===== src/rtl/vector_mem_sequencer.sv =====
// Vector memory sequencer for VLD/VST: computes the effective address once,
// then walks the lanes issuing one word access per lane over a req/ack port.
// Loads assemble returned words into rdata; stores slice the latched vector.
module vector_mem_sequencer #(
   parameter int LANES = 16,
   parameter int DW    = 16,
   parameter int AW    = 16
) (
   input  logic                clk,
   input  logic                rst,
   input  logic                start,
   input  logic                is_store,
   input  logic [AW-1:0]       base,
   input  logic [AW-1:0]       offset,
   input  logic [LANES*DW-1:0] wdata,
   output logic                busy,
   output logic                done,
   output logic [LANES*DW-1:0] rdata,
   output logic                mem_req,
   output logic                mem_we,
   output logic [AW-1:0]       mem_addr,
   output logic [DW-1:0]       mem_wdata,
   input  logic                mem_ack,
   input  logic [DW-1:0]       mem_rdata
);

   localparam int IW = (LANES > 1) ? $clog2(LANES) : 1;

   localparam logic [1:0] S_IDLE   = 2'd0;
   localparam logic [1:0] S_ACCESS = 2'd1;
   localparam logic [1:0] S_DONE   = 2'd2;

   logic [1:0]          state_q,    state_d;
   logic [IW-1:0]       idx_q,      idx_d;
   logic [AW-1:0]       ea_q,       ea_d;
   logic                is_store_q, is_store_d;
   logic [LANES*DW-1:0] wdata_q,    wdata_d;
   logic [LANES*DW-1:0] rdata_q,    rdata_d;

   // Next-state logic: operand capture in IDLE, lane stepping on each ack.
   always_comb begin
      state_d    = state_q;
      idx_d      = idx_q;
      ea_d       = ea_q;
      is_store_d = is_store_q;
      wdata_d    = wdata_q;
      rdata_d    = rdata_q;
      case (state_q)
         S_IDLE: begin
            if (start) begin
               ea_d       = base + offset;
               is_store_d = is_store;
               wdata_d    = wdata;
               idx_d      = '0;
               state_d    = S_ACCESS;
            end
         end
         S_ACCESS: begin
            if (mem_ack) begin
               if (!is_store_q) begin
                  rdata_d[DW*idx_q +: DW] = mem_rdata;
               end
               if (idx_q == IW'(LANES - 1)) begin
                  state_d = S_DONE;
               end else begin
                  idx_d = idx_q + IW'(1);
               end
            end
         end
         S_DONE: begin
            state_d = S_IDLE;
         end
         default: begin
            state_d = S_IDLE;
         end
      endcase
   end

   // State registers with synchronous reset; reset also clears partial load data.
   always_ff @(posedge clk) begin
      if (rst) begin
         state_q    <= S_IDLE;
         idx_q      <= '0;
         ea_q       <= '0;
         is_store_q <= 1'b0;
         wdata_q    <= '0;
         rdata_q    <= '0;
      end else begin
         state_q    <= state_d;
         idx_q      <= idx_d;
         ea_q       <= ea_d;
         is_store_q <= is_store_d;
         wdata_q    <= wdata_d;
         rdata_q    <= rdata_d;
      end
   end

   // Request outputs decode from registered state only, so they hold steady
   // across wait states and read as zero outside ACCESS.
   always_comb begin
      busy      = (state_q != S_IDLE);
      done      = (state_q == S_DONE);
      mem_req   = 1'b0;
      mem_we    = 1'b0;
      mem_addr  = '0;
      mem_wdata = '0;
      if (state_q == S_ACCESS) begin
         mem_req   = 1'b1;
         mem_we    = is_store_q;
         mem_addr  = ea_q + AW'(idx_q);
         mem_wdata = wdata_q[DW*idx_q +: DW];
      end
   end

   assign rdata = rdata_q;

endmodule


===== config.mk =====
export PLATFORM = ihp-sg13g2
export DESIGN_NAME = vector_mem_sequencer
export DESIGN_NICKNAME = d
export VERILOG_FILES = /design/src/rtl/vector_mem_sequencer.sv
export SDC_FILE = /design/constraint.sdc
export NUM_CORES = 1
export LEC_CHECK = 0
export BUFFER_PORTS_ARGS = -buffer_cell sg13g2_buf_2
export CELL_PAD_IN_SITES_DETAIL_PLACEMENT = 0
export CELL_PAD_IN_SITES_GLOBAL_PLACEMENT = 1
export CORE_ASPECT_RATIO = 2
export CORE_MARGIN = 24
export CORE_UTILIZATION = 47
export DETAILED_ROUTE_END_ITERATION = 8
export PLACE_DENSITY = 0.88
export SETUP_SLACK_MARGIN = 0.05
export SYNTH_ARGS = -nofsm -noshare
export SYNTH_HDL_FRONTEND = slang
export SYNTH_SLANG_ARGS = --single-unit

===== constraint.sdc =====
create_clock -name clk -period 4.41 [get_ports clk]
set_clock_uncertainty 0.15 [all_clocks]
set_input_delay 0.882 -clock clk [delete_from_list [all_inputs] [get_ports clk]]
set_output_delay 0.882 -clock clk [all_outputs]
set_load 0.01 [all_outputs]

Yosys cells after proc, flatten, opt, wreduce, memory -nomap -nowiden
Cells that the tools add are included.

Input port bits: 309. Flip-flop bits (word level): 535. Output and inout port bits: 292. Word-level logic and storage cells: 41.

Bitwise logic cells: 1. $add $sub $neg: 4. Eq/ne operators: 7. Mux-type cells: 13. Reductions and logical operators: 7. Shift-type cells: 3.

Operators with widths (number): bitwise mux 256 bit (1); variable shift 16 x 34 -> 256 bit, first input constant (1); variable part select 16 x 34 -> 256 bit (1); variable part select 256 x 9 -> 16 bit (1); negator 8 -> 34 bit (1); two-way mux 16 bit (2); adder 16 bit (1); adder 16 x 4 -> 16 bit (1); two-way mux 4 bit (3); != test 2 bit, second input constant (4); one-hot mux 4 bit (2 select lines) (1); two-way mux 2 bit (3); AND reduction 3 bit (2); adder 4 x 1 -> 4 bit, second input constant (1); equality test 4 bit, second input constant (1); one-hot mux 2 bit (2 select lines) (1); AND reduction 4 bit (1); nonzero test 2 bit (2); equality test 2 x 1 -> 1 bit, second input constant (1); equality test 2 bit, second input constant (1); logical NOT 2 bit (1); two-way mux 1 bit (2); AND reduction 2 bit (1); NOT 1 bit (1).

Logic depth before layout (Yosys ltp)
Gate-level depths: netlist of the first run.

Word-level depth: 4. Mapped depth: 11. Mapped depth without buffers: 8.

Worst setup path before layout of the first run
No wires, ideal clock.

Path kind: register -> output. Start: register ea_q[0]. End: output mem_addr[15]. Setup slack: 2.086 ns. Stages on the path, launching flop included: 12. Required time: 3.378 ns. Arrival: 1.292 ns. Path buffers: 3. Path through: dfrbpq_1 buf_4 a22oi_1 or3_1 buf_4 a21oi_2 o21ai_1 buf_4 nor4_2 nand4_1 xor2_1 nor2_2.

Longest elaborated chain between the ends: 2.

RTL lines: from (decl) (RTL line 35) `logic [AW-1:0] ea_q, ea_d;`; from (signal assigned) (RTL line 84) `ea_q <= '0;`; from (signal assigned) (RTL line 91) `ea_q <= ea_d;`; adder 16 x 4 -> 16 bit (RTL line 110) `mem_addr = ea_q + AW'(idx_q);`; two-way mux 16 bit (RTL line 107) `if (state_q == S_ACCESS) begin`; to (decl) (RTL line 21) `output logic [AW-1:0] mem_addr,`.

No other way between the ends.

Worst setup path after layout of the first run
Start: register idx_q[1]. End: output mem_wdata[14].

Longest elaborated chain between the ends: 2.

RTL lines: from (decl) (RTL line 34) `logic [IW-1:0] idx_q, idx_d;`; from (signal assigned) (RTL line 90) `idx_q <= idx_d;`; variable part select 256 x 9 -> 16 bit (RTL line 111) `mem_wdata = wdata_q[DW*idx_q +: DW];`; two-way mux 16 bit (RTL line 107); to (decl) (RTL line 22) `output logic [DW-1:0] mem_wdata,`.

No other way between the ends.

==> impl_results.md, run 1 <==
- Avg Synthesized Cell Area: 18.18 um2
- DR vias/cell: 5.877
- Synth warn: 1
- Main area contributors after synthesis: dfrbpq_1, nand2_1, mux4_1, a22oi_1, a21oi_1
- Period utilisation layout: 77.36%
- Critical path's top delay family: buffers and inverters
- Critical Path Source Type: flop
- #FFs+latches synth: 535
- Tap Cells: 0
- Setup TNS: 0 ns
- Nets: 4,014
- Drt initial violations: 1,599
- Top sig layer: Metal5
- Register Area: 0.02621 mm2
- Total Power: 12,250 uW
- Top-count cell post-synth: nand2_1
- Clock root buffer: buf_16
- R2R cell count: 10
- Maximum vdd ir drop: 6.035 mV
- Die height: 486.6 um
- Biggest area consumer among synthesized cells: dfrbpq_1
- Global route overflow: 0
- Die footprint: 0.1301 mm2
- CTS H-tree lvls: 4
- Io pins: 601
- Failing checks: max-fanout violations
- Insertion delay to the later sink of the worst-skew pair: 0.32 ns
- Worst R2R End: rdata[155]$_SDFFE_PP0P_
- Pwr Density: 210.1 mW/mm2
- Hold Path Stages: 2
- Max-fanout violation count: 1
- GPL Wtd Cong: 0.6355
- HP Class: reg2reg
- Launch point of the critical path: idx_q[1]$_SDFFE_PP0P_
- Fill cells: 4,795
- Max Cap Viol: 0
- Synth cell types: 37
- R2R Setup Slk: 1.95 ns
- WP data required: 3.38 ns
- CP max stage delay: 0.29 ns
- DRC: 0
- Slew @ Worst Pin: 0.7756 ns
- Synth-to-layout area growth: 28.99%
- CTS Hold Buffers Added: 0
- CP Class: reg2out
- Primary FF master, synth: dfrbpq_1
- Levels on crit path: 9
- Number of global-route vias before repair: 21,416
- Synth top area share: 57.98%
- First-pass GRT wire length: 183.2 mm
- Cells after Synth: 2,487
- Starting density of the core: 47.52%
- Leakage power: 2.663 uW
- Area of the multi-input gates: 0.01500 mm2
- Synth top cells by count: nand2_1, dfrbpq_1, inv_1, a21oi_1, a22oi_1
- Resize count post-CTS: 0
- End of the critical path: mem_wdata[14]
- CTS Sinks: 535
- Largest net degree at the start of global routing: 17
- Register area share after synthesis: 57.98%
- Share of cells above drive strength 1: 19.16%
- DRT antenna net count: 0
- Crit path buf inv count: 6
- CTS max path bufs: 3
- Cell Area, Synth: 0.04521 mm2
- CP Data Arrival Time: 2.38 ns
- # rows: 115
- Worst rel slew slack: 69.07%
- Critical Path, Cell by Cell: buf_1 > buf_1 > buf_1 > buf_1 > buf_1 > mux4_1 > mux4_1 > and2_1 > buf_2
- Crit path time final: 3.412 ns
- Die X: 267.3 um
- Core ar.: 0.09515 mm2
- Initial antenna violation count: 1
- Metal3 Routed Length: 55.77 mm
- Worst R2R Start: state_q[1]$_SDFFE_PP0P_
- Via Count: 21,845
- WL final: 130.8 mm
- WL/cell: 35.20 um
- Final setup fails: 0
- First drt pass iteration count: 5
- Status: finished with violations
- F_max: 293.1 MHz
- GRT Util Overall: 12.82%
- CTS clock-pin slew for the worst setup and hold paths: 0.02 ns
- Most used cell, CP: buf_1
- WL Metal2: 68.19 mm
- Setup repair bufs after CTS: 0
- TritonCTS clock tree: built
- Metal4 WL: 6.803 mm
- RSZ-0062 raised after global routing: false
- CTS buffer count: 84
- CP max FO: 8
- DP HPWL: 109.1 mm
- Max Slew Vio Count: 0
- Final hold vios: 0
- # diodes: 0
- Endpoint type of the worst setup path: output port
- # port buffers: 600
- CP max-delay cell: buf_1
- Worst hold slack: 0.1434 ns
- Util after Layout: 61.29%
[cell families after synthesis]
family          share of synthesized area (%)
simple gates                            12.25
compound gates                          12.63
buf+inv                                 8.843
flops                                   57.98
mux                                     6.744
xor+xnor                                1.541
other cells                           0.01606
[cell type report]
| type | count | share of cell area (%) |
|---|---|---|
| clock buffer | 97 | 7.545 |
| clock inverter | 1 | 0.009334 |
| multi-input combinational | 1415 | 25.72 |
| tie | 535 | 6.658 |
| inverter | 275 | 2.567 |
| sequential | 535 | 44.94 |
| timing repair buffer | 859 | 12.56 |
[metal layers]
metal,GRT usage [%],vias to the layer above
Metal1,-,10695
Metal2,33.24,10347
Metal3,19.03,797
Metal4,0.5466,6
Metal5,0,-
[metrics by stage]
| stage | instances | worst slack [ns] | cell area (um2) |
|---|---|---|---|
| floorplan | 3021 | 2.086 | 49090 |
| global placement | 3619 | 1.461 | 53910 |
| detailed placement | 3619 | 1.398 | 53910 |
| CTS | 3717 | 0.9905 | 58320 |
| global route | 3717 | 0.8127 | 58320 |
| finish | 3717 | 0.9982 | 58320 |
[cells in the final DEF, fill, tap and decap left out]
cell type and count:
and2_2 1, tiehi 535, a21o_2 1, and3_1 3, nand4_1 8, dfrbpq_1 535
xnor2_1 27, nor4_1 1, xor2_1 21, o21ai_1 20, and2_1 37, nand3_1 24
inv_1 276, or2_1 4, a21oi_1 274, nand2_2 1, a21o_1 7, nor3_2 3
nand3b_1 3, nor4_2 2, nor2_1 47, nand2b_1 5, a221oi_1 3, nor2_2 4
nor2b_1 16, buf_16 97, a22oi_1 264, buf_1 258, or3_1 2, nor3_1 12
buf_2 601, mux4_1 80, nand2_1 542, a21oi_2 2, or4_1 1
[worst min path at each step]
stage                                    startpoint                         to  slack (ns)
final                       rdata[176]$_SDFFE_PP0P_    rdata[176]$_SDFFE_PP0P_        0.14
after global routing      wdata_q[228]$_SDFFE_PP0P_  wdata_q[228]$_SDFFE_PP0P_        0.16
after CTS                   rdata[139]$_SDFFE_PP0P_    rdata[139]$_SDFFE_PP0P_        0.15
after detailed placement    rdata[139]$_SDFFE_PP0P_    rdata[139]$_SDFFE_PP0P_        0.14
after global placement      rdata[133]$_SDFFE_PP0P_    rdata[133]$_SDFFE_PP0P_        0.13
after floorplan           wdata_q[144]$_SDFFE_PP0P_  wdata_q[144]$_SDFFE_PP0P_        0.13
[worst reg2reg max path: cells and delay by family, from the launching register on]
family | cells | stage delay, ns
DFF | 1 | 0.18
AOI/OAI and AO/OA | 1 | 0.10
and+or+nand+nor | 5 | 1.07
buffers and inverters | 4 | 0.85
[sequential cells by signal (all words and copies together), names as in the netlist]
name,flops
rdata,256
idx_q,4
wdata_q,256
state_q,2
is_store_q,1
ea_q,16
[where the power goes]
part | internal [uW] | switching (uW)
clock | 3190 | 1540
combinational | 267 | 390
sequential | 6780 | 85.1
total | 10200 | 2010
No activity file was read; power rests on OpenSTA's default activity.
==> inputs of run 2 (changes only) <==
--- a/config.mk
+++ b/config.mk
@@ -10,9 +10,9 @@
 export CELL_PAD_IN_SITES_GLOBAL_PLACEMENT = 1
 export CORE_ASPECT_RATIO = 2
 export CORE_MARGIN = 24
-export CORE_UTILIZATION = 47
+export CORE_UTILIZATION = 44
 export DETAILED_ROUTE_END_ITERATION = 8
-export PLACE_DENSITY = 0.88
+export PLACE_DENSITY = 0.83
 export SETUP_SLACK_MARGIN = 0.05
 export SYNTH_ARGS = -nofsm -noshare
 export SYNTH_HDL_FRONTEND = slang
==> constraint.sdc (replaced) <==
create_clock -name clk -period 3.4 [get_ports clk]
set_clock_uncertainty 0.15 [all_clocks]
set_input_delay 0.68 -clock clk [delete_from_list [all_inputs] [get_ports clk]]
set_output_delay 0.68 -clock clk [all_outputs]
set_load 0.01 [all_outputs]
==> run 2 against run 1 <==
The flow still finishes with violations (max-fanout violations). Setup slack got worse by 0.60 ns. Count of clock-buffer cells in the layout unchanged. Wire length down 0.52%. Largest power group unchanged.
==> impl_results.md, run 2 (synthesis results as in run 1) <==
- Inst Count DP: 3,620 (+0.028%)
- Via Count: 21,312 (-2.4%)
- Leakage power: 3.045 uW (+14%)
- # rows: 119 (+3.5%)
- CTS H-tree lvls: 4 (unchanged)
- WL Metal2: 66.78 mm (-2.1%)
- WL final: 130.1 mm (-0.52%)
- Most frequent cells in the layout: buf_2, nand2_1, dfrbpq_1, tiehi, inv_1
- First-pass GRT wire length: 182.2 mm (-0.54%)
- Critical path's top delay family: buffers and inverters
- Final non-filler cell area: 0.05837 mm2 (about the same)
- Synth-to-layout area growth: 29.10% (about the same)
- WP data required: 2.57 ns (-0.81 ns)
- Metal3 Routed Length: 56.94 mm (+2.1%)
- TritonCTS clock tree: built
- Endpoint type of the worst setup path: output port
- Clock root buffer: buf_16
- CP max FO: 8 (unchanged)
- Insertion delay to the later sink of the worst-skew pair: 0.33 ns (about the same)
- CP Data Arrival Time: 2.17 ns (-0.21 ns)
- DRC: 0 (unchanged)
- Starting density of the core: 44.36% (-3.2 points)
- Critical Path, Cell by Cell: buf_1 > buf_1 > mux4_1 > mux4_1 > and2_1 > buf_2
- Crit path time final: 3.003 ns
- Nets: 4,015 (+0.025%)
- Io pins: 601 (unchanged)
- R2R Setup Slk: 1.04 ns (-0.91 ns)
- Share of cells above drive strength 1: 19.31% (+0.16 points)
- DRT antenna net count: 0 (unchanged)
- Period utilisation layout: 88.34%
- Tap Cells: 0 (unchanged)
- Max Slew Vio Count: 0 (unchanged)
- Crit path buf inv count: 3 (-3)
- RSZ-0062 raised after global routing: false
- # diodes: 0 (unchanged)
- Final setup fails: 0 (unchanged)
- Global route overflow: 0 (unchanged)
- First drt pass iteration count: 5 (unchanged)
- CTS buffer count: 84 (unchanged)
- WL/cell: 35.00 um (-0.55%)
- DR vias/cell: 5.732 (-2.5%)
- Resize count post-CTS: 0 (unchanged)
- HP Class: reg2reg
- Metal4 WL: 6.366 mm (-6.4%)
- Die footprint: 0.1377 mm2 (+5.9%)
- Setup TNS: 0 ns (unchanged)
- Maximum vdd ir drop: 23.10 mV (+280%)
- CTS clock-pin slew for the worst setup and hold paths: 0.02 ns (about the same)
- Number of global-route vias before repair: 21,333 (-0.39%)
- Initial antenna violation count: 1 (unchanged)
- Pwr Density: 272.6 mW/mm2 (+30%)
- DP HPWL: 108.2 mm (-0.85%)
- Final Non-Filler Cells: 3,718 (+0.027%)
- GRT Util Overall: 12.10% (-0.72 points)
- Die X: 274.7 um (+2.8%)
- Critical Path Source Type: flop
- Max Cap Viol: 0 (unchanged)
- F_max: 332.9 MHz
- CP max stage delay: 0.40 ns (+0.11 ns)
- CTS max path bufs: 3 (unchanged)
- Worst rel slew slack: 71.62% (+2.6 points)
- Drt initial violations: 1,454 (-9.1%)
- Die height: 501.3 um (+3.0%)
- Max-fanout violation count: 1 (unchanged)
- GPL Wtd Cong: 0.6267 (-1.4%)
- CTS Hold Buffers Added: 0 (unchanged)
- Placed Area: 0.05396 mm2 (about the same)
- Top sig layer: Metal5
- Total Power: 15,910 uW (+30%)
- CTS Sinks: 535 (unchanged)
- Most common cell after layout, fill and taps aside: buf_2
- Core ar.: 0.1019 mm2 (+7.1%)
- CP Class: reg2out
- Setup repair bufs after CTS: 0 (unchanged)
- CP max-delay cell: buf_1
- Slew @ Worst Pin: 0.7116 ns (-0.06403 ns)
- # port buffers: 600 (unchanged)
- Final hold vios: 0 (unchanged)
- Failing checks: max-fanout violations
- Largest net degree at the start of global routing: 17 (unchanged)
- Status: finished with violations
-- run 2: cell count changes in the layout (fill, tap and decap cells not counted) --
| cell | before | now |
|---|---|---|
| buf_1 | 258 | 253 |
| buf_2 | 601 | 604 |
| buf_8 | 0 | 2 |
| buf_4 | 0 | 1 |
-- run 2: tightest hold or removal path: stages (launching register included) --
cell      delay, ns
dfrbpq_1       0.17
nand2_1        0.04
a21oi_1        0.05
-- run 2: routing by layer --
layer	vias to the layer above	global-route usage, %
Metal1	10716	-
Metal2	9987	30.26
Metal3	602	18.65
Metal4	7	0.7463
Metal5	-	0
-- run 2: worst paths after layout --
kind / start / to / cells after the start
max: idx_q[0]$_SDFFE_PP0P_ / mem_wdata[14] / 6
min: rdata[132]$_SDFFE_PP0P_ / rdata[132]$_SDFFE_PP0P_ / 2
max reg2reg: idx_q[0]$_SDFFE_PP0P_ / rdata[93]$_SDFFE_PP0P_ / 8
min reg2reg: rdata[132]$_SDFFE_PP0P_ / rdata[132]$_SDFFE_PP0P_ / 2
-- run 2: final cells by class --
| class | instances | area, um2 |
|---|---|---|
| timing repair buffer | 860 | 7377 |
| sequential | 535 | 26210 |
| clock inverter | 1 | 5.443 |
| fill | 5476 | 43540 |
| clock buffer | 97 | 4400 |
| tie | 535 | 3883 |
| inverter | 275 | 1497 |
| multi-input combinational | 1415 | 15000 |
-- run 2: stage by stage --
step	util (%)	setup slack, ns	hold slack (ns)
after floorplan	-	1.278	0.1273
after global placement	52.95	0.7529	0.1316
after detailed placement	52.95	0.7387	0.1365
after CTS	57.27	0.3065	0.1443
after global routing	57.27	0.1410	0.1579
final	57.27	0.3965	0.1442
-- run 2: report_power, final --
group | switching (uW) | internal [uW]
clock network | 2020 | 4140
registers | 118 | 8800
logic | 488 | 349
==> inputs of run 3 (changes only) <==
--- a/config.mk
+++ b/config.mk
@@ -5,14 +5,15 @@
 export SDC_FILE = /design/constraint.sdc
 export NUM_CORES = 1
 export LEC_CHECK = 0
+export ABC_AREA = 1
 export BUFFER_PORTS_ARGS = -buffer_cell sg13g2_buf_2
 export CELL_PAD_IN_SITES_DETAIL_PLACEMENT = 0
 export CELL_PAD_IN_SITES_GLOBAL_PLACEMENT = 1
-export CORE_ASPECT_RATIO = 2
+export CORE_ASPECT_RATIO = 1.4
 export CORE_MARGIN = 24
-export CORE_UTILIZATION = 44
+export CORE_UTILIZATION = 43
 export DETAILED_ROUTE_END_ITERATION = 8
-export PLACE_DENSITY = 0.83
+export PLACE_DENSITY_LB_ADDON = 0.2
 export SETUP_SLACK_MARGIN = 0.05
 export SYNTH_ARGS = -nofsm -noshare
 export SYNTH_HDL_FRONTEND = slang
==> run 3 against run 2 <==
The run still ends with max-fanout violations unresolved. Setup slack worse by 0.13 ns. Clock power about the same. Synthesized cell count increased by 10%. Largest power group unchanged. Area after synthesis decreased by 2.8%.
==> impl_results.md, run 3 <==
- Psw: 2626 uW (about the same)
- Starting density of the core: 43.53% (-0.84 points)
- Io pins: 601 (unchanged)
- Nets: 4,359 (+8.6%)
- CTS Sinks: 535 (unchanged)
- WL final: 133.3 mm (+2.4%)
- Max Slew Vio Count: 0 (unchanged)
- Net Sw Frac: 16.57% (+0.072 points)
- GRT Util Overall: 12.43% (+0.33 points)
- Max-fanout violation count: 1 (unchanged)
- Largest net degree at the start of global routing: 17 (unchanged)
- Main area contributors after synthesis: dfrbpq_1, o21ai_1, a21oi_1, nand2_1, inv_1
- CP Class: reg2out
- Max Cap Viol: 0 (unchanged)
- DRT antenna net count: 0 (unchanged)
- CP max-delay cell: dfrbpq_2
- Synth-to-layout area growth: 32.67%
- Die footprint: 0.1356 mm2 (-1.5%)
- Cells after Synth: 2,743 (+10%)
- # diodes: 0 (unchanged)
- Share of cells above drive strength 1: 18.12% (-1.2 points)
- DR vias/cell: 5.552 (-3.1%)
- Status: finished with violations
- Synth top cells by count: dfrbpq_1, o21ai_1, inv_1, nand2_1, a21oi_1
- Part of the power in combinational logic: 5.2% (about the same)
- Critical Path Source Type: flop
- DP HPWL: 111.4 mm (+3.0%)
- Final hold vios: 0 (unchanged)
- Slew @ Worst Pin: 0.6112 ns (-0.1004 ns)
- Most common cell after layout, fill and taps aside: buf_2
- First-pass GRT wire length: 187.1 mm (+2.7%)
- CTS clock-pin slew for the worst setup and hold paths: 0.03 ns (about the same)
- CP Data Arrival Time: 2.31 ns (+0.14 ns)
- Primary FF master, synth: dfrbpq_1
- Endpoint type of the worst setup path: output port
- Final setup fails: 0 (unchanged)
- Avg Synthesized Cell Area: 16.02 um2 (-12%)
- Area of the multi-input gates: 0.01399 mm2 (-6.7%)
- Maximum vdd ir drop: 13.01 mV (-44%)
- Worst rel slew slack: 75.62% (+4.0 points)
- CP max FO: 6 (-2)
- Initial antenna violation count: 0 (-1)
- Die height: 426.2 um (-15%)
- WL/cell: 32.82 um (-6.2%)
- Clock share of power: 38.7% (about the same)
- Synth warn: 1 (unchanged)
- Biggest area consumer among synthesized cells: dfrbpq_1
- Cell Area, Synth: 0.04394 mm2 (-2.8%)
- Failing checks: max-fanout violations
- Worst setup margin: 0.2630 ns (-0.1335 ns)
- Top-count cell post-synth: dfrbpq_1
- Largest family of logic cells by synthesized area: compound AO/OA/AOI/OAI gates
- CTS max path bufs: 3 (unchanged)
- First drt pass iteration count: 5 (unchanged)
- F_max: 318.8 MHz (-4.3%)
- Die X: 318.2 um (+16%)
- CP max stage delay: 0.22 ns (-0.18 ns)
- Core ar.: 0.1010 mm2 (-0.94%)
- Number of global-route vias before repair: 23,017 (+7.9%)
- Leakage power: 2.989 uW (-1.9%)
- Insertion delay to the later sink of the worst-skew pair: 0.33 ns (about the same)
- Util after Layout: 57.75% (+0.47 points)
- # port buffers: 600 (unchanged)
- Critical Path, Cell by Cell: xor2_1 > nand2_2 > o21ai_1 > nand2_2 > o21ai_1 > nand2_2 > o21ai_1 > nand2_2 > nor2_2 > nand2_2 > nor2b_2 > nand2_2 > nor2b_2 > nand2_2 > nor2b_2 > nand2_2 > nor2_2 > buf_2 > o21ai_1 > a21oi_1 > buf_2
- Drt initial violations: 1,427 (-1.9%)
- # rows: 99 (-17%)
- HP Class: reg2reg
- Post-synthesis xor/xnor area fraction: 0.5286% (-1.0 points)
- DP Worst Slack: 0.5921 ns (-0.1467 ns)
- Register Area: 0.02621 mm2 (about the same)
- CTS H-tree lvls: 4 (unchanged)
- Tap Cells: 0 (unchanged)
- Total Power: 15,840 uW (-0.45%)
- Post-synthesis simple-gate area fraction: 11.55% (-0.69 points)
- Period utilisation layout: 92.26% (+3.9 points)
- Synth cell types: 26 (-30%)
- Worst hold slack: 0.1332 ns (-0.01106 ns)
- Register area share after synthesis: 59.65% (+1.7 points)
- Setup TNS: 0 ns (unchanged)
- DRC: 0 (unchanged)
- Most frequent cells in the layout: buf_2, tiehi, dfrbpq_1, o21ai_1, inv_1
- Pwr Density: 271.8 mW/mm2 (-0.32%)
- Sequential share of power: 56.1% (about the same)
- Most used cell, CP: nand2_2
- Compound-Gate Fraction of Synth Area: 19.76% (+7.1 points)
- Internal: 13,210 uW (-0.53%)
- Global route overflow: 0 (unchanged)
- Synth top area share: 59.65% (+1.7 points)
- Clock root buffer: buf_16
- TritonCTS clock tree: built
- CTS buffer count: 84 (unchanged)
- Mux share of post-synthesis cell area: 0% (-6.7 points)
- GPL Wtd Cong: 0.6354 (+1.4%)
- WP data required: 2.57 ns (about the same)
- RSZ-0062 raised after global routing: false
- #FFs+latches synth: 535 (unchanged)
- Via Count: 22,551 (+5.8%)
- Crit path time final: 3.137 ns (+0.1335 ns)
- Fill cells: 5,528 (+0.95%)
## run 3: changes by cell type after synthesis, sizes merged, moves of 8 or more
cell,previous run,this run
and2,38,9
mux4,80,0
a21oi,276,316
xnor2,27,4
nand2,543,401
nand3,24,74
nor2,51,109
xor2,21,12
buf,261,205
a21o,8,0
a22oi,264,92
o21ai,20,531
nand4,8,16
inv,275,396
## run 3: final timing paths
check	from	end	slack (ns)	depth (start not counted)
setup / recovery	idx_q[1]$_SDFFE_PP0P_	mem_addr[14]	0.26	21
hold / removal	rdata[143]$_SDFFE_PP0P_	rdata[143]$_SDFFE_PP0P_	0.13	2
setup reg to reg	idx_q[1]$_SDFFE_PP0P_	rdata[24]$_SDFFE_PP0P_	0.79	13
hold reg to reg	rdata[143]$_SDFFE_PP0P_	rdata[143]$_SDFFE_PP0P_	0.13	2
## run 3: worst max-delay path: cells and delay by family, from the launching register on
kind                      cells  cell delay (ns)
and+or+nand+nor              13             1.02
AOI/OAI and AO/OA             5             0.39
DFF                           1             0.22
buffers and inverters         2             0.20
xor gates and xnor gates      1             0.16
## run 3: metrics by stage
step | cell area, um2 | cells
floorplan | 47820 | 3277
global placement | 53850 | 3959
detailed placement | 53850 | 3959
CTS | 58250 | 4057
global route | 58300 | 4062
finish | 58300 | 4062
## run 3: cell type report
cell class / count / share of cell area [%]
clock buffer: 97 / 7.547
multi-input combinational: 1606 / 24.01
tie: 535 / 6.660
inverter: 396 / 3.701
sequential: 535 / 44.96
timing repair buffer: 892 / 13.11
clock inverter: 1 / 0.009337
## run 3: what timing repair did
action / in CTS / in global routing
setup buffers: 0 / 5
gates resized for setup: 0 / 2
hold buffers: 0 / 0
endpoints found under the setup margin: 0 / 2
## run 3: power groups by stage
stage / sequential, uW / combinational [uW] / clock (uW)
2_1_floorplan: 8920 / 428 / 0
3_3_place_gp: 8950 / 793 / 0
3_5_place_dp: 8960 / 804 / 0
4_1_cts: 8890 / 808 / 6140
5_1_grt: 8900 / 919 / 6370
6_report: 8890 / 823 / 6130
## run 3: per-layer routing
layer	vias to the layer above	GRT usage, %	wire [um]
Metal2	10485	28.93	65100
Metal3	554	20.99	63200
Metal5	-	0	57
Metal1	11508	-	-
Metal4	4	0.5605	4958
## run 3: kinds of logic (layout without fill, tap and decap cells)
group | Yosys count | count (layout)
AO/OA/AOI/OAI | 939 | 939
buffers and inverters | 601 | 1386
AND/OR/NAND/NOR | 651 | 651
other | 1 | 535
flip-flops | 535 | 535
XOR/XNOR | 16 | 16
